==> src/rtl/event_counter_pkg.sv <==
// Shared digit type, radix limits and per-digit step helpers for the event counter.
package event_counter_pkg;

    typedef logic [3:0] digit_t;

    localparam digit_t DEC_MAX = 4'd9;
    localparam digit_t HEX_MAX = 4'hF;

    function automatic digit_t digit_max(input logic mode_dec);
        return mode_dec ? DEC_MAX : HEX_MAX;
    endfunction

    // Returns {carry, next_digit}.
    function automatic logic [4:0] digit_inc(input digit_t d, input logic mode_dec);
        if (d >= digit_max(mode_dec)) begin
            return {1'b1, 4'd0};
        end
        return {1'b0, d + 4'd1};
    endfunction

    // Returns {borrow, next_digit}.
    function automatic logic [4:0] digit_dec(input digit_t d, input logic mode_dec);
        if (d == 4'd0) begin
            return {1'b1, digit_max(mode_dec)};
        end
        return {1'b0, d - 4'd1};
    endfunction

endpackage

==> src/rtl/counter_channel.sv <==
// One multi-digit up/down counter with radix select, wrap/saturate policy and sticky limit flag.
module counter_channel
    import event_counter_pkg::*;
#(
    parameter int unsigned NUM_DIGITS = 4,
    parameter bit          SATURATE   = 1'b0
) (
    input  logic                        clk,
    input  logic                        rst_n,
    input  logic                        inc,
    input  logic                        dec,
    input  logic                        clr,
    input  logic                        mode_dec,
    output digit_t [NUM_DIGITS-1:0]     count,
    output logic                        wrapped
);

    digit_t [NUM_DIGITS-1:0] count_q, count_d, inc_val, dec_val;
    logic                    wrapped_q, wrapped_d;
    logic                    mode_q;
    logic                    carry, borrow;
    logic [4:0]              inc_step, dec_step;

    // Full ripple through every digit; carry/borrow out of the top digit marks a limit hit.
    always_comb begin
        inc_val  = count_q;
        dec_val  = count_q;
        carry    = 1'b1;
        borrow   = 1'b1;
        inc_step = '0;
        dec_step = '0;
        for (int i = 0; i < NUM_DIGITS; i++) begin
            inc_step = digit_inc(count_q[i], mode_q);
            dec_step = digit_dec(count_q[i], mode_q);
            if (carry) begin
                inc_val[i] = inc_step[3:0];
                carry      = inc_step[4];
            end
            if (borrow) begin
                dec_val[i] = dec_step[3:0];
                borrow     = dec_step[4];
            end
        end
    end

    always_comb begin
        count_d   = count_q;
        wrapped_d = wrapped_q;
        if (clr || (mode_dec != mode_q)) begin
            count_d   = '0;
            wrapped_d = 1'b0;
        end else if (inc && dec) begin
            count_d = count_q;
        end else if (inc) begin
            if (carry) wrapped_d = 1'b1;
            if (!(carry && SATURATE)) count_d = inc_val;
        end else if (dec) begin
            if (borrow) wrapped_d = 1'b1;
            if (!(borrow && SATURATE)) count_d = dec_val;
        end
    end

    always_ff @(posedge clk) begin
        if (!rst_n) begin
            count_q   <= '0;
            wrapped_q <= 1'b0;
            mode_q    <= 1'b0;
        end else begin
            count_q   <= count_d;
            wrapped_q <= wrapped_d;
            mode_q    <= mode_dec;
        end
    end

    assign count   = count_q;
    assign wrapped = wrapped_q;

endmodule

==> src/rtl/multi_channel_event_counter.sv <==
// NUM_CH independent event counters with one channel paged onto a registered display bus.
module multi_channel_event_counter
    import event_counter_pkg::*;
#(
    parameter int unsigned NUM_CH     = 4,
    parameter int unsigned NUM_DIGITS = 4,
    parameter bit          SATURATE   = 1'b0
) (
    input  logic                        clk,
    input  logic                        CPU_RESETN,
    input  logic [NUM_CH-1:0]           inc,
    input  logic [NUM_CH-1:0]           dec,
    input  logic [NUM_CH-1:0]           clr,
    input  logic [NUM_CH-1:0]           mode_dec,
    input  logic                        page_next,
    output logic [NUM_DIGITS-1:0][3:0]  encoded,
    output logic [NUM_DIGITS-1:0]       digit_point,
    output logic [$clog2(NUM_CH)-1:0]   page,
    output logic [NUM_CH-1:0]           wrapped
);

    localparam int unsigned PAGE_W = $clog2(NUM_CH);

    digit_t [NUM_DIGITS-1:0] ch_count [NUM_CH];
    logic [PAGE_W-1:0]       page_q, page_d;
    logic [NUM_DIGITS-1:0][3:0] encoded_q;
    logic [NUM_DIGITS-1:0]   digit_point_q;

    for (genvar g = 0; g < NUM_CH; g++) begin : g_ch
        counter_channel #(
            .NUM_DIGITS (NUM_DIGITS),
            .SATURATE   (SATURATE)
        ) u_channel (
            .clk      (clk),
            .rst_n    (CPU_RESETN),
            .inc      (inc[g]),
            .dec      (dec[g]),
            .clr      (clr[g]),
            .mode_dec (mode_dec[g]),
            .count    (ch_count[g]),
            .wrapped  (wrapped[g])
        );
    end

    always_comb begin
        page_d = page_q;
        if (page_next) begin
            page_d = (page_q == PAGE_W'(NUM_CH - 1)) ? '0 : page_q + 1'b1;
        end
    end

    // Display mux uses the registered page, so a new page shows one edge after it is taken.
    always_ff @(posedge clk) begin
        if (!CPU_RESETN) begin
            page_q        <= '0;
            encoded_q     <= '0;
            digit_point_q <= NUM_DIGITS'(1);
        end else begin
            page_q        <= page_d;
            encoded_q     <= ch_count[page_q];
            digit_point_q <= NUM_DIGITS'(1) << page_q;
        end
    end

    assign page        = page_q;
    assign encoded     = encoded_q;
    assign digit_point = digit_point_q;

endmodule

==> config.mk <==
export PLATFORM = asap7
export DESIGN_NAME = multi_channel_event_counter
export DESIGN_NICKNAME = d
export VERILOG_FILES = /design/src/rtl/event_counter_pkg.sv /design/src/rtl/counter_channel.sv /design/src/rtl/multi_channel_event_counter.sv
export SDC_FILE = /design/constraint.sdc
export NUM_CORES = 1
export LEC_CHECK = 0
export ABC_AREA = 1
export BUFFER_PORTS_ARGS = -buffer_cell BUFx2_ASAP7_75t_R
export CAP_MARGIN = 10
export CORE_MARGIN = 2
export CORE_UTILIZATION = 45
export CORNER = BC
export DETAILED_ROUTE_END_ITERATION = 12
export GPL_TIMING_DRIVEN = 0
export PLACE_DENSITY = 0.68
export SYNTH_ARGS = -nofsm -noshare
export SYNTH_HDL_FRONTEND = slang
export SYNTH_SLANG_ARGS = --single-unit
==> constraint.sdc <==
# times in ps, capacitances in fF
create_clock -name clk -period 520 [get_ports clk]
set_clock_uncertainty 10 [all_clocks]
set_input_delay 52 -clock clk [delete_from_list [all_inputs] [get_ports clk]]
set_output_delay 52 -clock clk [all_outputs]
set_load 2 [all_outputs]
After elaboration in Yosys (flattened, before gate mapping)
Cells that the tools add are included.

storage, ports and cells
  logic and storage cells = 352
  output and inout port bits = 26
  bits in registers = 94
  bits of input ports = 19

cells by class
  reduce and logical (&&, ||, !) cells = 68
  $add $sub $neg = 33
  bitwise logic cells = 6
  shift-type cells = 1
  multiplexer cells = 176
  equal/unequal tests = 21
  order comparisons = 17

operators by type and width
  operator               number
  $mux W5                64
  $mux W16               10
  $mux W4                24
  $mux W1                72
  $add A4 B1 Y4 const B  16
  $ge A4 B4 Y1           16
  $logic_not A4 Y1       16
  $reduce_and A4 Y1      16
  $sub A4 B1 Y4 const B  16
  $reduce_bool A2 Y1     20
  $bmux W16 S2           1
  $ne A2 B1 Y1 const B   16
  $mux W3                4
  $reduce_and A2 Y1      4
  $reduce_or A2 Y1       4
  $not A1 Y1             5
  $logic_and A1 B1 Y1    4
  $logic_or A1 B1 Y1     4
  $ne A1 B1 Y1           4
  $shl A1 B2 Y4 const A  1
  $ge A3 B3 Y1 const B   1
  $not A2 Y3             1
  $add A2 B1 Y2 const B  1
  $eq A2 B2 Y1 const B   1
  $mux W2                1

Logic depth before layout (Yosys ltp)
Gate-level depths: netlist of the first run.

  depth after elaboration = 9
  depth in mapped cells = 9
  depth with buffers taken out = 8

Hierarchy
From an unflattened synthesis of the first run, not the netlist that was laid out.

second synthesis, totals
  cells, all modules = 1,025
  area, all modules = 118.302 µm²

by module, submodules not included
  module                       instances  seq. area each (µm²)  area an instance (µm²)  cells an instance
  counter_channel              4          5.249                 23.926                  203
  multi_channel_event_counter  1          6.415                 22.599                  213

Worst setup path before layout of the first run
Ideal clock, no wire load.

  path type = input to register
  from = input port inc[2]
  to = register g_ch[2].u_channel.count_q, in the netlist g_ch[2].u_channel.count[9]
  required time = 494.8 ps
  slack = 302.0 ps
  stages = 8
  setup time = 15.2 ps
  path buffers = 1
  data arrival time = 192.8 ps
  cells stage by stage = BUFx6f > INVx5 > NAND2x2 > NOR3x1 > AOI21x1 > NOR2x2 > OA21x2 > NOR2x2

on the way
  cells in the longest elaborated chain, start to end = 3
  elaborated cells between the ends (all ways) = 7
  classes of those cells = 1 x eq/ne; 1 x mux; 1 x bitwise; 4 x reduce/logical

ends and longest elaborated chain
  item                                                       RTL line                           text
  start, declared                                            multi_channel_event_counter.sv:11  input logic [NUM_CH-1:0] inc,
  branches (longest 3 deep; another with $reduce_and A4 Y1)  --
  end signal, assigned                                       counter_channel.sv:69              count_q <= count_d;
  end, declared                                              counter_channel.sv:18              digit_t [NUM_DIGITS-1:0] count_q, count_d, inc_val, dec_val;

Several ways; the timed one is not identified.
A chain may end at the register's enable or synchronous reset.

Final worst setup path of the first run
  from = register g_ch[3].u_channel.mode_q
  to = register g_ch[3].u_channel.count_q, in the netlist g_ch[3].u_channel.count[15]

on the way
  cells in the longest elaborated chain, start to end = 8
  elaborated cells between the ends (all ways) = 22
  classes of those cells = 4 x order compare; 2 x eq/ne; 13 x mux; 3 x reduce/logical

ends and longest elaborated chain
  item                                RTL line                 text
  start, declared                     counter_channel.sv:20    logic mode_q;
  start signal, assigned              counter_channel.sv:71    mode_q <= mode_dec;
  $mux W3                             event_counter_pkg.sv:10  return mode_dec ? DEC_MAX : HEX_MAX;
  $ge A4 B4 Y1                        event_counter_pkg.sv:15  if (d >= digit_max(mode_dec)) begin
  $mux W1                             event_counter_pkg.sv:15
  $mux W5                             event_counter_pkg.sv:18  return {1'b0, d + 4'd1};
  $mux W1 (2 in a row)                counter_channel.sv:35    if (carry) begin
  $ne A2 B1 Y1 (no source line)       --
  $reduce_and A4 Y1 (no source line)  --
  end signal, assigned                counter_channel.sv:69
  end, declared                       counter_channel.sv:18

Parallel ways exist; a longest one is shown, timed or not. The select of a mux whose other input is x is not followed.

==> impl_results.md, run 1 <==
* YS warnings at 1
* Die area at 378 um2
* Worst vdd ir at around 2500 uV
* Setup_tns at 0 ps
* Yosys cell types at 35
* Slew @ Worst Pin at between 60 and 70 ps
* Drt wl/cell at between 1.5 and 2 um
* Final Setup Violations at 0
* Post-CTS Hold Buffers at 0
* Normalized max-slew margin at 0.799
* RSZ-0062 raised after global routing: false
* Core area at 233 um2
* Vias in the first global route at 6913
* Delay-heaviest family, CP: compound AO/OA/AOI/OAI gates
* Post-CTS Resized at 0
* Vias at 7512
* Max Freq at around 4300 MHz
* Element type at the critical path end: flip-flop
* Pwr dens at 5600 mW/mm2
* Crit-path slowest cell: DFFHQNx1
* H-Tree Depth at 3
* Setup repair bufs after CTS at 0
* Nets at roughly 1000
* Ys flop type: DFFHQNx1
* R2r endpoint: g_ch[3].u_channel.count[15]$_SDFFE_PP0P_
* Syn Nets at 941
* Yosys reg bits at 94
* Crit start category: flip-flop
* Post-Syn Instances at 922
* Bufs and invs on worst path at 1
* Async set-reset flop share out of synthesis at 0
* Tot GR Track Use at 0.0674
* Row Count at 56
* Max stage delay on crit path at between 50 and 60 ps
* Post-Place Setup Slack at 273 ps
* Register area at approximately 27 um2
* Most common cell after layout, fill and taps aside: INVx1
* Crit path depth at 7
* CP dominant cell by count: AOI21x1
* Post-route antenna net violation count at 0
* Outcome: complete, no violations
* DP Area at approximately 110 um2
* Via-to-Cell Ratio at between 6 and 7
* HP Class: in -> reg
* Largest cells by area after synthesis: DFFHQNx1 (26%), AOI21x1 (8.4%), NAND2x1 (7.8%)
* Period utilization at 0.451
* Synth Cell Area at roughly 110 um2
* Crit path time final at 235 ps
* HPWL after detailed placement at between 1500 and 2000 um
* Syn-to-layout area delta at 8.96%
* Initial DRC Count at ~160
* Residual DRC at 0
* Hold Path Origin: mode_dec[0]
* Die Ht at 19.4 um
* Clock buffer depth at 2
* Dpl cells at 1076
* Fill count at 1248
* CTS Buf Count at 9
* Worst-path maximum fanout at 8
* Worst r2r src: g_ch[3].u_channel.mode_q$_SDFF_PN0_
* Critical path arrival at 265 ps
* Final Hold Fails at 0
* Leakage power at 73.1 nW
* First-pass GRT wire length at 3410 um
* Final worst slack at 285 ps
* Share of cells above drive strength 1 at 0.242
* Synth top area share at 0.255
* PortBufs at 42
* Sequential area share after synthesis at 0.255
* Hold path cells at 2
* Die Span X at 19.4 um
* Commonest cells after routing, fill and taps aside: INVx1 (143), NOR2x1 (96), NAND2x1 (96)
* Clk Latency, worst-skew pair at 52 ps
* Initial core utilization at 0.461
* Worst Path Required at around 550 ps
* Hold_ws at approximately 2.7 ps
* Non-Filler Instances at 1095
* WL final at around 2100 um
* Setup CP Type: reg -> reg
* Diode count at 0
* Area of the multi-input gates at 69.9 um2
* Slew Limit Fails at 0
* Max-cap violations at 0
* RePlAce Congestion at 0.559
* CTS tree: built
* Clk sinks at 94
* Synthesized area per cell at 0.116 um2
* I/O pin count at 45
* Reg2Reg Setup Slack at 285 ps
* Clock Pin Slew Worst Setup and Hold Paths at 24 ps
* Yosys top cell by area: DFFHQNx1
* TritonRoute pass-1 iters at 4
* CTS root buffer: BUFx4
* WHS Endpoint: g_ch[0].u_channel.mode_q$_SDFF_PN0_
* Largest net degree at the start of global routing at 18
* Gr ovfl total at 0
* CP cell instances: INVx1 > AOI21x1 > NOR2x1 > AO21x2 > NAND2x1 > OAI21x1 > AOI21x1
* Worst r2r path cells at 7
* Design Area, Final at about 120 um2
-- synth_stat cells (6+ instances only) --
cell type  instances
AND2x2            32
AND3x1            24
AO21x1            57
AO221x1            8
AO22x1            10
AO32x1            14
AOI211x1           6
AOI21x1           77
BUFx2             25
DFFHQNx1          94
INVx1            143
INVx2              8
NAND2x1           96
NAND3x1           31
NOR2x1            96
NOR2x2             6
NOR3x1            11
OA211x2            6
OA21x2            34
OAI21x1           69
OR2x2              7
XOR2x2            40
-- stage by stage --
step           total power [W]   util
3_3_place_gp          0.000430  0.489
6_report              0.000656  0.503
4_1_cts               0.000659  0.502
2_1_floorplan         0.000412      -
5_1_grt               0.000674  0.503
3_5_place_dp          0.000430  0.489
-- cell type report --
class / instances / share of cell area
multi-input combinational: 639 / 0.597
sequential: 94 / 0.234
inverter: 155 / 0.0603
timing repair buffer: 45 / 0.0280
tap: 112 / 0.0279
buffer: 34 / 0.0258
clock buffer: 12 / 0.0191
clock inverter: 4 / 0.00723
-- power by group --
group,switching [W],internal (W),leakage (nW),total [W]
sequential,0.00000583,0.000278,15.4,0.000284
combinational,0.0000842,0.0000511,55.3,0.000135
clock,0.000111,0.000125,2.39,0.000236
total,0.000201,0.000454,73.1,0.000656
-- state kept, by name, indices dropped and copies added (netlist names) --
| name | cells |
|---|---|
| g_ch.u_channel.wrapped | 4 |
| g_ch.u_channel.mode_q | 4 |
| encoded | 16 |
| g_ch.u_channel.count | 64 |
| page | 2 |
| digit_point | 4 |
-- how the worst max path moves through the flow --
stage | from | endpoint
global placement | inc[1] | g_ch[1].u_channel.count[10]$_SDFFE_PP0P_
CTS | page[0]$_SDFFE_PN0P_ | page[0]
finish | g_ch[3].u_channel.mode_q$_SDFF_PN0_ | g_ch[3].u_channel.count[15]$_SDFFE_PP0P_
global route | page[0]$_SDFFE_PN0P_ | page[0]
floorplan | inc[2] | g_ch[2].u_channel.count[9]$_SDFFE_PP0P_
detailed placement | inc[1] | g_ch[1].u_channel.count[10]$_SDFFE_PP0P_
-- metal layers --
layer | GRT usage | vias up | routed length (um)
M7 | 0 | - | 0
M6 | 0 | 0 | 0
M5 | 0.0118 | 0 | 31
M4 | 0.0217 | 29 | 163
M3 | 0.131 | 261 | 1000
M2 | 0.163 | 4094 | 924
M1 | - | 3128 | -
-- cell families (layout without fill, tap and decap cells) --
group,count (synthesis),after routing,share of synthesized area
AOI/OAI and AO/OA,291,291,0.306
xor gates and xnor gates,40,40,0.0597
buffers and inverters,189,250,0.0938
DFF,94,94,0.255
and+or+nand+nor,308,308,0.285
(Power assumes the default switching activity.)
==> run 2, diff against run 1 <==
- PLACE_DENSITY: 0.68 -> 0.7
- clock period: 520 -> 210 ps (I/O delays scaled with it)
==> run 2 against run 1 <==
Against the previous run:
- first-iteration DRC count grew 31%
- routed wire length grew 4.0%
- sequential power grew 150%
- total power grew 140%
- worst hold slack gained 4.5 ps
- register-to-register slack lost 280 ps
==> impl_results.md, run 2 (synthesis results as in run 1) <==
* Outcome: complete, no violations
* Dpl cells at 1076 (unchanged)
* Most common cell after layout, fill and taps aside: INVx1
* Period utilization at 0.976 (+0.525)
* Total Power at 0.00156 W (+140%)
* Clock Pin Slew Worst Setup and Hold Paths at 24 ps (about the same)
* Clock buffer depth at 2 (unchanged)
* Gr ovfl total at 0 (unchanged)
* Vias at 7852 (+4.5%)
* Leakage power at 79.9 nW (+9.2%)
* Max-cap violations at 0 (unchanged)
* I/O pin count at 45 (unchanged)
* Row Count at 56 (unchanged)
* Final worst slack at 4.95 ps (-280 ps)
* Worst vdd ir at 7570 uV (+200%)
* Share of cells above drive strength 1 at 0.332 (+0.0903)
* Comb power frac at 0.242 (+0.036)
* Max Freq at 4880 MHz (+14%)
* Final Setup Violations at 0 (unchanged)
* Die area at 378 um2 (unchanged)
* Crit start category: flip-flop
* Slew @ Worst Pin at 61.8 ps (-2.47 ps)
* Largest net degree at the start of global routing at 17 (-1)
* Commonest cells after routing, fill and taps aside: INVx1 (127), BUFx2 (97), NOR2x1 (93)
* Clk Latency, worst-skew pair at 52 ps (about the same)
* CTS tree: built
* Initial DRC Count at 208 (+31%)
* Post-Place Setup Slack at -23.6 ps (-296 ps)
* Worst-path maximum fanout at 10 (+2)
* Clk sinks at 94 (unchanged)
* Drt wl/cell at 1.89 um (-2.3%)
* Via-to-Cell Ratio at 6.74 (-1.8%)
* Tot GR Track Use at 0.0688 (+0.00139)
* Setup_tns at 0 ps (unchanged)
* Element type at the critical path end: flip-flop
* CTS root buffer: BUFx4
* Psw at 0.000501 W (+150%)
* Initial core utilization at 0.461 (unchanged)
* Wire length on M3 at 1060 um (+6.2%)
* Vias in the first global route at 6988 (+1.1%)
* CTS Buf Count at 9 (unchanged)
* Worst Path Required at 240 ps (-310 ps)
* Non-Filler Instances at 1165 (+6.4%)
* P_int at 0.00106 W (+130%)
* H-Tree Depth at 3 (unchanged)
* Crit path time final at 205 ps (-29.5 ps)
* Max FFs per register at 64 (unchanged)
* Syn-to-layout area delta at 15.0%
* Setup CP Type: reg -> reg
* PortBufs at 42 (unchanged)
* TritonRoute pass-1 iters at 4 (unchanged)
* Die Ht at 19.4 um (unchanged)
* Normalized max-slew margin at 0.807 (+0.00773)
* RePlAce Congestion at 0.569 (+1.7%)
* Die Span X at 19.4 um (unchanged)
* Diode count at 0 (unchanged)
* Core area at 233 um2 (unchanged)
* HP Class: in -> reg
* Sequential share of power at 0.452 (+0.019)
* Critical path arrival at 235 ps (-30 ps)
* Residual DRC at 0 (unchanged)
* Nets at 1067 (+7.0%)
* WL final at 2210 um (+4.0%)
* Post-route antenna net violation count at 0 (unchanged)
* M4 WL post-DR at 192 um (+18%)
* Core Util, Final at 0.531 (+0.0277)
* Pwr dens at 12600 mW/mm2 (+130%)
* First-pass GRT wire length at 3460 um (+1.6%)
* Clk network pwr share at 0.306 (-0.055)
* Final Hold Fails at 0 (unchanged)
* Wire length on M2 at 921 um (-0.32%)
* Sw Ratio at 0.322 (+0.0144)
* Slew Limit Fails at 0 (unchanged)
* Top sig layer: M6
* HPWL after detailed placement at 1690 um (+0.61%)
==> run 2: cell count changes in the layout (fill, tap and decap cells not counted), sizes merged <==
cell     before  now
BUF          91  157
INV         157  159
NOR2        102  104
CKINVDC       2    1
NAND2       100  101
==> run 2: power groups by stage <==
stage | registers, W | clock network (W) | logic, W
final | 0.000705 | 0.000477 | 0.000377
after global routing | 0.000706 | 0.000498 | 0.000393
after CTS | 0.000704 | 0.000483 | 0.000362
after detailed placement | 0.000731 | 0 | 0.000335
after global placement | 0.000731 | 0 | 0.000333
after floorplan | 0.000729 | 0 | 0.000290
==> run 2: cell type report <==
type | count | area [um2]
clock inverters | 5 | 0.642
repair buffers | 112 | 8.85
multi-input cells | 642 | 71.0
flip-flops and latches | 94 | 27.6
clock buffers | 11 | 1.59
fillers | 1255 | 109
plain buffers | 34 | 3.12
inverters | 155 | 7.35
well taps | 112 | 3.27
==> run 2: path summary, 6_finish.rpt <==
path / cells after the start / slack [ps] / end / start
setup / recovery: 6 / 5 / g_ch[2].u_channel.count[8]$_SDFFE_PP0P_ / g_ch[2].u_channel.mode_q$_SDFF_PN0_
hold / removal: 6 / 7 / g_ch[2].u_channel.count[7]$_SDFFE_PP0P_ / inc[2]
setup reg to reg: 6 / 5 / g_ch[2].u_channel.count[8]$_SDFFE_PP0P_ / g_ch[2].u_channel.mode_q$_SDFF_PN0_
hold reg to reg: 1 / 27 / g_ch[0].u_channel.wrapped$_SDFFE_PP0P_ / g_ch[0].u_channel.wrapped$_SDFFE_PP0P_
==> run 2: stage by stage <==
step	cell area, um2	hold WS (ps)
4_1_cts	120	5.41
3_3_place_gp	114	26.5
6_report	123	7.22
3_5_place_dp	114	26.6
2_1_floorplan	107	13.2
5_1_grt	123	6.42
==> run 2: timing repair <==
item                       CTS  global route
resized for setup           27            28
setup buffers                9            26
hold endpoints to repair    31             0
setup endpoints to repair   35            37
hold buffers                35             0
cloned                       2             1
pin swaps                    6            17
==> run 2: worst max-delay path, stage by stage, from the launching register on <==
cell and delay, ps:
DFFHQNx1 51, BUFx3 20, XOR2x2 23, AND3x1 20
INVx1 20, BUFx3 31, AOI211x1 14
==> run 2: routing by layer <==
layer,vias to the layer above,track usage
M7,-,0
M6,0,0
M5,2,0.0101
M4,25,0.0239
M3,306,0.135
M2,4249,0.164
M1,3270,-
==> run 3, diff against run 2 <==
- PLACE_DENSITY: 0.7 -> 0.68
- clock period: 210 -> 230 ps (I/O delays scaled with it)
==> run 3 against run 2 <==
Against the previous run:
- total power down 3.8%
- combinational power down 14%
- final area down 2.8%
- first-iteration DRC count down 13%
- register-to-register slack better by 4 ps
- die area unchanged
- utilization down 1.5 points
- sequential power down 8.9%
- sequential share of layout area up 0.47 points
- routed wire length down 2.7%
- fmax down 7.2%
- non-clock buffer count down 32
- highest routed layer is now M5
==> impl_results.md, run 3 (synthesis results as in run 1) <==
* Outcome: complete, no violations
* HPWL after detailed placement at 1680 um (-0.61%)
* PortBufs at 42 (unchanged)
* R2r endpoint: g_ch[0].u_channel.count[12]$_SDFFE_PP0P_
* Slew Limit Fails at 0 (unchanged)
* HP Class: in -> reg
* Max-cap violations at 0 (unchanged)
* Vias at 7657 (-2.5%)
* Drt wl/cell at 1.90 um (+0.20%)
* Final Setup Violations at 0 (unchanged)
* Worst-path maximum fanout at 6 (-4)
* Slew @ Worst Pin at 61.4 ps (-0.336 ps)
* RePlAce Congestion at 0.559 (-1.7%)
* Clock buffer depth at 2 (unchanged)
* WL final at 2150 um (-2.7%)
* Max Freq at 4520 MHz (-7.2%)
* TritonRoute pass-1 iters at 4 (unchanged)
* Clk Latency, worst-skew pair at 52 ps (about the same)
* Post-route antenna net violation count at 0 (unchanged)
* CTS root buffer: BUFx4
* Crit path time final at 221 ps (+16.0 ps)
* Gr ovfl total at 0 (unchanged)
* Share of cells above drive strength 1 at 0.274 (-0.0586)
* Max FFs per register at 64 (unchanged)
* Period utilization at 0.961 (-0.0154)
* WHS Endpoint: g_ch[2].u_channel.count[4]$_SDFFE_PP0P_
* CTS Buf Count at 9 (unchanged)
* Core Util, Final at 0.516 (-0.0147)
* Worst vdd ir at 5730 uV (-24%)
* Die area at 378 um2 (unchanged)
* Tot GR Track Use at 0.0682 (-0.000661)
* Initial DRC Count at 182 (-13%)
* First-pass GRT wire length at 3450 um (-0.14%)
* Clock Pin Slew Worst Setup and Hold Paths at 23 ps (about the same)
* Clk sinks at 94 (unchanged)
* Residual DRC at 0 (unchanged)
* Crit start category: flip-flop
* Die Span X at 19.4 um (unchanged)
* Via-to-Cell Ratio at 6.77 (+0.45%)
* Row Count at 56 (unchanged)
* Syn-to-layout area delta at 11.8%
* Hold Path Origin: inc[2]
* Commonest cells after routing, fill and taps aside: INVx1 (142), BUFx2 (101), NOR2x1 (96)
* Hold path cells at 5 (-1)
* Worst Path Required at 262 ps (+22 ps)
* Pwr dens at 12500 mW/mm2 (-1.1%)
* Normalized max-slew margin at 0.808 (+0.00105)
* CTS tree: built
* Most common cell after layout, fill and taps aside: INVx1
* Worst r2r src: g_ch[0].u_channel.count[8]$_SDFFE_PP0P_
* Final Hold Fails at 0 (unchanged)
* Leakage power at 75.4 nW (-5.6%)
* Critical path arrival at 253 ps (+18 ps)
* Initial core utilization at 0.461 (unchanged)
* H-Tree Depth at 3 (unchanged)
* Core area at 233 um2 (unchanged)
* Worst r2r path cells at 7 (+1)
* Die Ht at 19.4 um (unchanged)
* Vias in the first global route at 7061 (+1.0%)
* Hold_ws at 3.20 ps (-4.01 ps)
* RSZ-0062 raised after global routing: false
* Largest net degree at the start of global routing at 18 (+1)
* Setup CP Type: reg -> reg
* Element type at the critical path end: flip-flop
* Reg2Reg Setup Slack at 9 ps (+4 ps)
* Nets at 1033 (-3.2%)
* I/O pin count at 45 (unchanged)
* Diode count at 0 (unchanged)
## run 3: worst max-delay path by stage
| stage | startpoint | to | slack [ps] | cells past startpoint |
|---|---|---|---|---|
| 6_report | g_ch[0].u_channel.count[8]$_SDFFE_PP0P_ | g_ch[0].u_channel.count[12]$_SDFFE_PP0P_ | 9 | 7 |
| 5_1_grt | g_ch[0].u_channel.count[6]$_SDFFE_PP0P_ | g_ch[0].u_channel.count[14]$_SDFFE_PP0P_ | 0.7 | 8 |
| 4_1_cts | g_ch[0].u_channel.mode_q$_SDFF_PN0_ | g_ch[0].u_channel.count[14]$_SDFFE_PP0P_ | 3 | 8 |
| 3_5_place_dp | g_ch[3].u_channel.mode_q$_SDFF_PN0_ | g_ch[3].u_channel.count[10]$_SDFFE_PP0P_ | -2 | 7 |
| 3_3_place_gp | g_ch[3].u_channel.mode_q$_SDFF_PN0_ | g_ch[3].u_channel.count[10]$_SDFFE_PP0P_ | -1 | 7 |
| 2_1_floorplan | g_ch[2].u_channel.count[0]$_SDFFE_PP0P_ | g_ch[2].u_channel.count[9]$_SDFFE_PP0P_ | 20 | 7 |
## run 3: repair_timing
action / CTS / global route
endpoints found under the hold margin: 28 / 0
resized for setup: 1 / 5
cloned: 0 / 1
hold buffers: 34 / 0
pin swaps: 0 / 4
setup buffers: 0 / 4
endpoints found under the setup margin: 3 / 26
## run 3: area by class of cell
| type | count | area [um2] |
|---|---|---|
| tap | 112 | 3.27 |
| clock inverter | 4 | 0.846 |
| buffer | 34 | 3.02 |
| clock buffer | 12 | 2.23 |
| sequential | 94 | 27.4 |
| inverter | 155 | 7.07 |
| fill | 1247 | 113 |
| multi-input combinational | 640 | 70.2 |
| timing repair buffer | 80 | 5.95 |
## run 3: through the flow
step	std cells	setup TNS, ps	worst slack (ps)	power [W]	instance area (um2)
finish	1131	0	8.98	0.00150	120
global route	1131	0	0.702	0.00154	120
global placement	1076	-2.47	-1.29	0.000971	114
floorplan	922	0	19.9	0.000931	107
CTS	1126	0	2.54	0.00150	119
detailed placement	1076	-4.01	-2.03	0.000972	114
## run 3: report_power, final
group | total (W) | internal, W | switching, W
clock network | 0.000533 | 0.000283 | 0.000250
registers | 0.000642 | 0.000629 | 0.0000133
logic | 0.000323 | 0.000127 | 0.000196
## run 3: routing by layer
metal	wire length [um]	part of all wire	global-route usage	vias up
M1	-	-	-	3201
M2	942	0.44	0.165	4147
M3	1030	0.48	0.133	282
M4	153	0.071	0.0208	27
M5	21	0.0098	0.0111	0
M6	0	0	0	0
M7	0	0	0	-
## run 3: worst max-delay path, stage by stage, from the launching register on
cell      delay, ps
DFFHQNx1         53
NOR2x1           25
AND2x2           24
OAI21x1          20
AOI21x1          27
INVx1            31
OAI21x1          11
AOI21x1          10
